===== config.mk =====
export PLATFORM = ihp-sg13g2
export DESIGN_NAME = fetch_stage_flat
export DESIGN_NICKNAME = d
export VERILOG_FILES = /design/src/rtl/core_pkg.sv /design/src/rtl/fetch_stage_if.sv /design/src/rtl/if_id_register.sv /design/src/rtl/fetch_stage.sv /design/src/flat_wrapper.sv
export SDC_FILE = /design/constraint.sdc
export NUM_CORES = 1
export LEC_CHECK = 0
export ABC_AREA = 1
export ABC_CLOCK_PERIOD_IN_PS = 3700
export BUFFER_PORTS_ARGS = -buffer_cell sg13g2_buf_2
export CAP_MARGIN = 15
export CELL_PAD_IN_SITES_DETAIL_PLACEMENT = 1
export CELL_PAD_IN_SITES_GLOBAL_PLACEMENT = 2
export CORE_UTILIZATION = 32
export CTS_CLUSTER_DIAMETER = 30
export DETAILED_ROUTE_END_ITERATION = 8
export GPL_ROUTABILITY_DRIVEN = 0
export GPL_TIMING_DRIVEN = 0
export PLACE_DENSITY = 0.88
export RECOVER_POWER = 100
export SLEW_MARGIN = 20
export SYNTH_ARGS = -nofsm -noshare
export SYNTH_HDL_FRONTEND = slang
export SYNTH_SLANG_ARGS = --single-unit
export TNS_END_PERCENT = 20

===== constraint.sdc =====
create_clock -name clk -period 3.7 [get_ports clk]
set_input_delay 0.37 -clock clk [delete_from_list [all_inputs] [get_ports clk]]
set_output_delay 0.37 -clock clk [all_outputs]
set_load 0.02 [all_outputs]

===== src/rtl/core_pkg.sv =====
// core_pkg: types and constants shared by the fetch stage and the
// pipeline registers that follow it.
//   fetch_state_t      : fetch FSM states
//   OP/F3/F7 _LSB/_MSB : instruction field positions used by decode
//   NOP_INSTR          : canonical no-op (addi x0, x0, 0)
package core_pkg;

    typedef enum logic [1:0] {
        BOOT = 2'd0,
        REQ  = 2'd1,
        WAIT = 2'd2,
        HOLD = 2'd3
    } fetch_state_t;

    localparam int OP_LSB = 0;
    localparam int OP_MSB = 4;
    localparam int F3_LSB = 12;
    localparam int F3_MSB = 14;
    localparam int F7_LSB = 25;
    localparam int F7_MSB = 31;

    localparam logic [31:0] NOP_INSTR = 32'h0000_0013;

endpackage


===== src/rtl/fetch_stage_if.sv =====
// fetch_stage_if: instruction-memory request/response bus.
//   imem_req    master -> slave : request valid
//   imem_addr   master -> slave : byte address of the request
//   imem_ready  slave -> master : memory accepts the request this cycle
//   imem_rvalid slave -> master : response valid, one pulse per accepted request
//   imem_rdata  slave -> master : instruction word
//
// Handshake: a request transfers on a rising edge where imem_req and
// imem_ready are both 1; until then imem_req stays 1 and imem_addr stays
// stable (a branch redirect is the only thing allowed to retarget a waiting
// request). The response has no ready: the master must take imem_rvalid in
// the cycle it is presented, at least one cycle after the accepting edge.
interface fetch_stage_if #(
    parameter int XLEN = 32
);
    logic            imem_req;
    logic [XLEN-1:0] imem_addr;
    logic            imem_ready;
    logic            imem_rvalid;
    logic [XLEN-1:0] imem_rdata;

    modport master (
        output imem_req,
        output imem_addr,
        input  imem_ready,
        input  imem_rvalid,
        input  imem_rdata
    );

    modport slave (
        input  imem_req,
        input  imem_addr,
        output imem_ready,
        output imem_rvalid,
        output imem_rdata
    );
endinterface


===== src/rtl/if_id_register.sv =====
// if_id_register: one pipeline register slot (valid, instr, pc).
//   clk, rst         : clock, asynchronous active-high reset
//   load             : capture instr_in/pc_in as a live entry
//   hold             : keep the current entry bit-exact (downstream stall)
//   flush            : kill the current entry
//   instr_in, pc_in  : entry to capture
//   valid, instr, pc : register contents
// Priority is flush > hold > load. With none of them the slot empties,
// since an entry that is not held has been consumed downstream.
module if_id_register #(
    parameter int              XLEN        = 32,
    parameter logic [XLEN-1:0] RESET_INSTR = '0
) (
    input  logic            clk,
    input  logic            rst,
    input  logic            load,
    input  logic            hold,
    input  logic            flush,
    input  logic [XLEN-1:0] instr_in,
    input  logic [XLEN-1:0] pc_in,
    output logic            valid,
    output logic [XLEN-1:0] instr,
    output logic [XLEN-1:0] pc
);

    always_ff @(posedge clk or posedge rst) begin
        if (rst) begin
            valid <= 1'b0;
            instr <= RESET_INSTR;
            pc    <= '0;
        end else if (flush) begin
            valid <= 1'b0;
        end else if (!hold) begin
            valid <= load;
            if (load) begin
                instr <= instr_in;
                pc    <= pc_in;
            end
        end
    end

endmodule


===== src/rtl/fetch_stage.sv =====
// fetch_stage: owns the PC, issues single-outstanding instruction-memory
// requests and presents the fetched word in the IF/ID register together
// with its decode fields.
//   clk, rst        : clock, asynchronous active-high reset
//   imem            : instruction-memory bus (master side)
//   stall_d         : decode cannot accept; IF/ID holds
//   redirect        : taken-branch pulse, retargets fetch to redirect_pc
//   valid_d, instr_d, pc_d, pc_plus4_d : IF/ID contents
//   op_d, funct3_d, funct7_d           : fields split out of instr_d
//   state_dbg, skid_valid_dbg          : FSM state and skid occupancy
module fetch_stage
    import core_pkg::*;
#(
    parameter int              XLEN     = 32,
    parameter logic [XLEN-1:0] RESET_PC = '0
) (
    input  logic                 clk,
    input  logic                 rst,
    fetch_stage_if.master        imem,
    input  logic                 stall_d,
    input  logic                 redirect,
    input  logic [XLEN-1:0]      redirect_pc,
    output logic                 valid_d,
    output logic [XLEN-1:0]      instr_d,
    output logic [XLEN-1:0]      pc_d,
    output logic [XLEN-1:0]      pc_plus4_d,
    output logic [4:0]           op_d,
    output logic [2:0]           funct3_d,
    output logic [6:0]           funct7_d,
    output fetch_state_t         state_dbg,
    output logic                 skid_valid_dbg
);

    fetch_state_t    state;
    logic [XLEN-1:0] pc;
    logic [XLEN-1:0] req_pc;
    logic            drop;
    logic            skid_valid;
    logic [XLEN-1:0] skid_instr;
    logic [XLEN-1:0] skid_pc;

    logic            ifid_free;
    logic            resp_live;
    logic            load_from_mem;
    logic            load_from_skid;
    logic            ifid_load;
    logic [XLEN-1:0] ifid_instr_in;
    logic [XLEN-1:0] ifid_pc_in;

    // Bus outputs come only from registered state, never from an input.
    assign imem.imem_req  = (state == REQ);
    assign imem.imem_addr = pc;

    // A stalled slot only blocks loading while it holds something live.
    assign ifid_free = !valid_d || !stall_d;

    // A response counts only if it belongs to the current path.
    assign resp_live      = (state == WAIT) && imem.imem_rvalid && !drop && !redirect;
    assign load_from_mem  = resp_live && ifid_free;
    assign load_from_skid = (state == HOLD) && !stall_d && !redirect;
    assign ifid_load      = load_from_mem || load_from_skid;
    assign ifid_instr_in  = load_from_skid ? skid_instr : imem.imem_rdata;
    assign ifid_pc_in     = load_from_skid ? skid_pc    : req_pc;

    always_ff @(posedge clk or posedge rst) begin
        if (rst) begin
            state      <= BOOT;
            pc         <= RESET_PC;
            req_pc     <= RESET_PC;
            drop       <= 1'b0;
            skid_valid <= 1'b0;
            skid_instr <= XLEN'(NOP_INSTR);
            skid_pc    <= '0;
        end else begin
            case (state)
                BOOT: begin
                    if (redirect) pc <= redirect_pc;
                    state <= REQ;
                end
                REQ: begin
                    if (redirect) pc <= redirect_pc;
                    if (imem.imem_ready) begin
                        // The accepted request carries the old pc; if a
                        // redirect lands in the same cycle its answer is stale.
                        req_pc <= pc;
                        drop   <= redirect;
                        state  <= WAIT;
                    end
                end
                WAIT: begin
                    if (redirect) begin
                        pc <= redirect_pc;
                        if (imem.imem_rvalid) begin
                            drop  <= 1'b0;
                            state <= REQ;
                        end else begin
                            drop <= 1'b1;
                        end
                    end else if (imem.imem_rvalid) begin
                        if (drop) begin
                            drop  <= 1'b0;
                            state <= REQ;
                        end else begin
                            pc <= req_pc + XLEN'(4);
                            if (ifid_free) begin
                                state <= REQ;
                            end else begin
                                skid_valid <= 1'b1;
                                skid_instr <= imem.imem_rdata;
                                skid_pc    <= req_pc;
                                state      <= HOLD;
                            end
                        end
                    end
                end
                HOLD: begin
                    if (redirect) begin
                        pc         <= redirect_pc;
                        skid_valid <= 1'b0;
                        state      <= REQ;
                    end else if (!stall_d) begin
                        skid_valid <= 1'b0;
                        state      <= REQ;
                    end
                end
                default: state <= BOOT;
            endcase
        end
    end

    if_id_register #(
        .XLEN        (XLEN),
        .RESET_INSTR (XLEN'(NOP_INSTR))
    ) u_if_id (
        .clk      (clk),
        .rst      (rst),
        .load     (ifid_load),
        .hold     (stall_d && valid_d),
        .flush    (redirect),
        .instr_in (ifid_instr_in),
        .pc_in    (ifid_pc_in),
        .valid    (valid_d),
        .instr    (instr_d),
        .pc       (pc_d)
    );

    assign pc_plus4_d = pc_d + XLEN'(4);
    assign op_d       = instr_d[OP_MSB:OP_LSB];
    assign funct3_d   = instr_d[F3_MSB:F3_LSB];
    assign funct7_d   = instr_d[F7_MSB:F7_LSB];

    assign state_dbg      = state;
    assign skid_valid_dbg = skid_valid;

endmodule


===== src/flat_wrapper.sv =====
// flat-port wrapper written by rule: the top's interface ports become plain ports
module fetch_stage_flat import core_pkg::*;
#(
    parameter int              XLEN     = 32,
    parameter logic [XLEN-1:0] RESET_PC = '0
)
  (clk, rst, stall_d, redirect, redirect_pc, valid_d, instr_d, pc_d, pc_plus4_d, op_d, funct3_d, funct7_d, state_dbg, skid_valid_dbg, imem_imem_req, imem_imem_addr, imem_imem_ready, imem_imem_rvalid, imem_imem_rdata);
  fetch_stage_if #(.XLEN(XLEN)) imem_i ();
  input  logic clk;
  input  logic rst;
  input  logic stall_d;
  input  logic redirect;
  input  logic [XLEN-1:0] redirect_pc;
  output logic valid_d;
  output logic [XLEN-1:0] instr_d;
  output logic [XLEN-1:0] pc_d;
  output logic [XLEN-1:0] pc_plus4_d;
  output logic [4:0] op_d;
  output logic [2:0] funct3_d;
  output logic [6:0] funct7_d;
  output fetch_state_t state_dbg;
  output logic skid_valid_dbg;
  output wire logic [$bits(imem_i.imem_req)-1:0] imem_imem_req;
  output wire logic [$bits(imem_i.imem_addr)-1:0] imem_imem_addr;
  input wire logic [$bits(imem_i.imem_ready)-1:0] imem_imem_ready;
  input wire logic [$bits(imem_i.imem_rvalid)-1:0] imem_imem_rvalid;
  input wire logic [$bits(imem_i.imem_rdata)-1:0] imem_imem_rdata;
  assign imem_imem_req = imem_i.imem_req;
  assign imem_imem_addr = imem_i.imem_addr;
  assign imem_i.imem_ready = imem_imem_ready;
  assign imem_i.imem_rvalid = imem_imem_rvalid;
  assign imem_i.imem_rdata = imem_imem_rdata;
  fetch_stage #(.XLEN(XLEN), .RESET_PC(RESET_PC)) u_core (.clk(clk), .rst(rst), .imem(imem_i), .stall_d(stall_d), .redirect(redirect), .redirect_pc(redirect_pc), .valid_d(valid_d), .instr_d(instr_d), .pc_d(pc_d), .pc_plus4_d(pc_plus4_d), .op_d(op_d), .funct3_d(funct3_d), .funct7_d(funct7_d), .state_dbg(state_dbg), .skid_valid_dbg(skid_valid_dbg));
endmodule

* Yosys cells after proc, flatten, opt, wreduce, memory -nomap -nowiden
Index checks and enable logic that the tools add are counted.
Widths: inputs -> output; s select.
** Storage, ports and cells
- Flip-flop bits (word level) :: 197
- Bits in latches :: 0
- RAM bits :: 0
- Bits in read-only memories :: 0
- Input port bits :: 70
- Output and inout port bits :: 148
- Logic and storage cells :: 83
- Memories kept :: 0
** Operators by class
- $add $sub $neg :: 2
- $mul :: 0
- Divide/modulo/power cells :: 0
- Magnitude comparators :: 0
- Equal/unequal tests :: 13
- Shift operators :: 0
- Multiplexer cells :: 30
- Bitwise gates (word level) :: 4
- Reduce and logical (&&, ||, !) cells :: 24
** Operator list (number)
- $mux 32 :: 6
- $add 32x3->32 const B :: 2
- $pmux 32 s2 :: 1
- $mux 2 :: 8
- $mux 1 :: 12
- $reduce_and 3->1 :: 4
- $ne 2x2->1 const B :: 5
- $ne 3x3->1 const B :: 3
- $pmux 2 s4 :: 1
- $logic_and 1x1->1 :: 7
- $reduce_and 6->1 :: 1
- $reduce_and 5->1 :: 1
- $eq 2x2->1 const B :: 2
- $logic_not 1->1 :: 4
- $ne 2x1->1 const B :: 2
- $not 1->1 :: 4
- $pmux 1 s2 :: 2
- $reduce_bool 2->1 :: 2
- $reduce_or 3->1 :: 1
- $eq 2x1->1 const B :: 1
- $logic_not 2->1 :: 1
- $logic_or 1x1->1 :: 2
- $reduce_and 2->1 :: 1

* Depth between registers and ports, before layout
- Depth in word-level cells :: 8
- Mapped depth :: 19
- Gate-level depth less buffers :: 19

* Cells and area by module
Synthesis repeated with hierarchy kept, for this count alone.
** Second synthesis, totals
- Cells, all modules :: 1173
- Area, all modules :: 17885.9 µm²
** Modules (own cells, without submodules)
- fetch_stage :: times used 1, cells each 883, area an instance 12852.8 µm², seq. area each 6466.5 µm²
- if_id_register :: times used 1, cells each 290, area an instance 5033.1 µm², seq. area each 3184.3 µm²

* Worst setup path after synthesis
Ideal clock, no wire load.
- Path kind :: flip-flop to output port
- Start :: register u_core.u_if_id.pc[3]
- End :: output pc_plus4_d[31]
- Data arrival time :: 2.454 ns
- Data required time :: 3.330 ns
- Path slack :: 0.876 ns
- Stages on the path, launching flop included :: 20
- Buffers on the path :: 0
- Path through :: dfrbpq_1 -> nand2_2 -> nor2b_2 -> nand2_2 -> nor2b_2 -> nand2_2 -> nor2b_2 -> nand2_2 -> nor3_2 -> nand3_1 -> nor3_2 -> nand4_1 -> nor3_2 -> nand3_1 -> nor3_2 -> nand3_1 -> nor3_2 -> nand2_1 -> nand2_1 -> nand2_1
** Between the ends
- Word-level cells in the longest chain between the ends :: 1
** Ends and longest elaborated chain
- start: declaration :: line if_id_register.sv:23 : output logic [XLEN-1:0] pc
- start signal: assignment :: line if_id_register.sv:37 : pc <= pc_in;
- $add 32x3->32 :: line fetch_stage.sv:147 : assign pc_plus4_d = pc_d + XLEN'(4);
- end: declaration :: line flat_wrapper.sv:17 : output logic [XLEN-1:0] pc_plus4_d;
No other way between the ends.

* Worst setup path after layout
Ends and elaborated chain as after synthesis.

==> impl_metrics.toml <==
[cts]
clk_path_buf_depth = 3
cts.sinks = 197
cts_tree = "built"
h-tree-depth = 5
cts_root_buffer = "buf_8"
clock_latency_ps = 380
cts_buffers = 49
cts.clk_slew.worst_paths_ps = 30

[timing]
setup_violations = 0
drv_fanout = 1
finalCritPeriodShare_pct = 93.0
holdWs_ps = 150
timing.fmax_mhz = 291
fin_skew_ps = 6.37
finalHoldViolCount = 0
timing.slew.headroom_pct = 88.9
setup_tns_ps = 0
period_minus_slack_ps = 3440
drv_slew = 0
worst_pin_slew_ps = 279

[synthesis]
syn_nets = 1180
yosys.area_share.xor_xnor_pct = 2.54
synth_compound_area_share_pct = 17.2
syn_area_per_cell_um2 = 15.4
netlist_area_um2 = 17100
syn_inst = 1110
synth_mux_area_share_pct = 0.318
synth-simple-area-share_pct = 16.1
yosysTopAreaCell = "dfrbpq_1"
ys_warn_count = 1
synth_top_cell_area_share_pct = 56.3
synth_seq_cells = 197
yosysSeqAreaShare_pct = 56.3
ys_types = 23
ys_top_cells_by_area = "dfrbpq_1 56%, o21ai_1 9.0%, nand2_1 7.4%"
synth_comb_area_leader = "compound AO/OA/AOI/OAI gates"

[worst_setup_path]
rr_endpoint = "u_core.imem.imem_addr[29]$_DFFE_PP0P_"
critical_path.slowest_cell = "dfrbpq_2"
crit_fanout = 4
worstRegToRegCells = 18
cp.required_ps = 3330
critical-path-max-stage-delay_ps = 220
arrival_ps = 3070
crit_top_cell = "nor3_2"
r2r_start = "u_core.req_pc[2]$_DFFE_PP0P_"
crit_chain = "nand2_2, nor2b_2, nand2_2, nor2b_2, nand2_2, nor2b_2, nand2_2, nor3_2, buf_8, nand3_1, nor3_2, nand4_1, buf_2, nor3_2, nand3_1, nor3_2, nand3_1, nor3_2, nand2_1, nand2_1, nand2_1, buf_2"
cp-end-kind = "primary output"
critPathKind = "register to primary output"
r2r_slack_ps = 480
cp-start-kind = "register"

[power]
vdd.ir_drop.worst_v = 0.00512
intPower_mw = 5.82
pwr-share-clk_pct = 23.7
power_density_nw_per_um2 = 390
p_sw_mw = 2.49
p_seq_share_pct = 49.7
totalPowerFinal_mw = 8.31
pwr-share-comb_pct = 26.6
p_leak_nw = 1910
p_sw_share_pct = 29.9

[hold_path]
hold_class = "primary input to register"
hold_start = "imem_imem_rdata[1]"
hold_end = "u_core.skid_instr[1]$_DFFE_PP1P_"
hold_path_depth = 2

[grt]
antenna_found_initial = 0
grt_max_degree = 17
globalRouteTotalUtil_pct = 8.82
grt_pass1_vias = 9468
grt_pass1_wl_mm = 70.9
overflow = 0

[route]
post_drt_wl_per_cell_um = 32.1
route.detailed.drc = 0
drt_pass1_iterations = 4
drtIter0Drc = 458
wirelength_mm = 48.1
drt-vias-per-instance = 5.96
ant_nets = 0
num_vias = 8940

[status]
violations = "fanout limit"
outcome = "finished with violations"

[cells_and_area]
area_growth_pct = 24.3
fillers = 3823
antenna_cells = 0
drive_above_1_share_pct = 10.8
nets = 1568
fin_cells = 1501

[floorplanning]
tap_cells = 0
dieArea_um2 = 71000
core_area_um2 = 52400
rows = 60
die_h_um = 266
initial_core_util_pct = 32.7
fp.dieW_um = 266
ios = 218

[job]
maxCapViolations = 0

[place]
port_buffers = 217
hpwl_mm = 38.4
dp_cells = 1427
cell usage after synthesis:
cell        n
dfrbpq_1  197
xor2_1      9
nor2b_1     8
mux2_1      3
nand2b_1    3
nand3b_1    1
nor2_1    117
buf_1      84
nand2_2     4
a21oi_1   132
nand3_1    18
and2_1      1
buf_2       2
a21o_1      8
a22oi_1    10
nand2_1   174
inv_1     122
nor3_1      9
o21ai_1   170
nand4_1     7
nor3_2      7
xnor2_1    21
nor2b_2     3
power groups by stage:
stage          combinational [mW]  sequential (mW)  clock, mW
3_5_place_dp                 2.34             4.16          0
5_1_grt                      2.47             4.19       2.07
4_1_cts                      2.36             4.14       1.98
3_3_place_gp                 2.23             4.17          0
2_1_floorplan                1.13             4.28          0
6_report                     2.21             4.13       1.97
timing repair:
item	4_1_cts	5_1_grt
hold buffers	0	0
setup endpoints to repair	6	6
gates resized for setup	0	2
gates cloned	0	0
pin swaps	4	7
setup buffers	6	14
routing by layer:
metal   wire length [um]  part of all wire, %  global-route usage (%)  vias to the layer above
Metal1                 -                    -                       -                     4545
Metal2             25800                   54                    21.7                     4276
Metal3             21600                   45                    14.1                      117
Metal4               735                  1.5                   0.182                        2
Metal5                 3               0.0062                       0                        -
area by class of cell:
class	count	area (um^2)	area share, %
timing repair buffer	337	2630	12.4
buffer	86	628	2.95
inverter	122	664	3.12
clock inverter	5	27.2	0.128
multi-input combinational	705	6190	29.1
clock buffer	49	1500	7.06
sequential	197	9650	45.3
critical path, delay by kind of cell (launching register included):
kind	cells	cell delay [ps]
buf+inv	3	350
flops	1	220
simple gates	19	2120
cells by family (layout without fill, tap and decap cells):
| logic type | after synthesis | in the layout |
|---|---|---|
| compound gates | 320 | 320 |
| simple gates | 352 | 352 |
| buf+inv | 208 | 599 |
| mux | 3 | 3 |
| flops | 197 | 197 |
| xor+xnor | 30 | 30 |
worst max path at each step:
stage / start / to / cells after the start
after global placement: u_core.u_if_id.pc[2]$_DFFE_PP0P_ / pc_plus4_d[31] / 20
final: u_core.u_if_id.pc[3]$_DFFE_PP0P_ / pc_plus4_d[31] / 22
after CTS: u_core.u_if_id.pc[2]$_DFFE_PP0P_ / pc_plus4_d[31] / 22
after floorplan: u_core.u_if_id.pc[3]$_DFFE_PP0P_ / pc_plus4_d[31] / 19
after global routing: u_core.u_if_id.pc[3]$_DFFE_PP0P_ / pc_plus4_d[31] / 22
after detailed placement: u_core.u_if_id.pc[2]$_DFFE_PP0P_ / pc_plus4_d[31] / 20
flip-flops by register name (all words and copies together), names as in the netlist:
| register | flops |
|---|---|
| u_core.drop | 1 |
| u_core.state_dbg | 2 |
| u_core.skid_instr | 32 |
| u_core.imem.imem_addr | 32 |
| u_core.u_if_id.valid | 1 |
| u_core.u_if_id.instr | 32 |
| u_core.req_pc | 32 |
| u_core.skid_valid_dbg | 1 |
| u_core.skid_pc | 32 |
| u_core.u_if_id.pc | 32 |
cell usage in the layout, fill, tap and decap left out, types with 9 or more instances in the layout:
cell type / netlist / layout
xor2_1: 9 / 9
xnor2_1: 21 / 21
nor2_1: 117 / 117
nand2_1: 174 / 174
o21ai_1: 170 / 170
inv_1: 122 / 127
a22oi_1: 10 / 10
a21oi_1: 132 / 132
buf_16: 0 / 16
buf_8: 0 / 34
buf_1: 84 / 326
nor3_1: 9 / 9
buf_2: 2 / 96
dfrbpq_1: 197 / 195
nand3_1: 18 / 18
per-stage QoR:
stage | utilization [%] | area, um^2 | setup slack, ps
after floorplan | - | 17100 | 876
after global placement | 36.5 | 19100 | 179
after detailed placement | 37.9 | 19800 | 25.6
after CTS | 40.9 | 21400 | 51.4
after global routing | 40.7 | 21300 | -40.1
final | 40.7 | 21300 | 258
(Power assumes the default switching activity.)
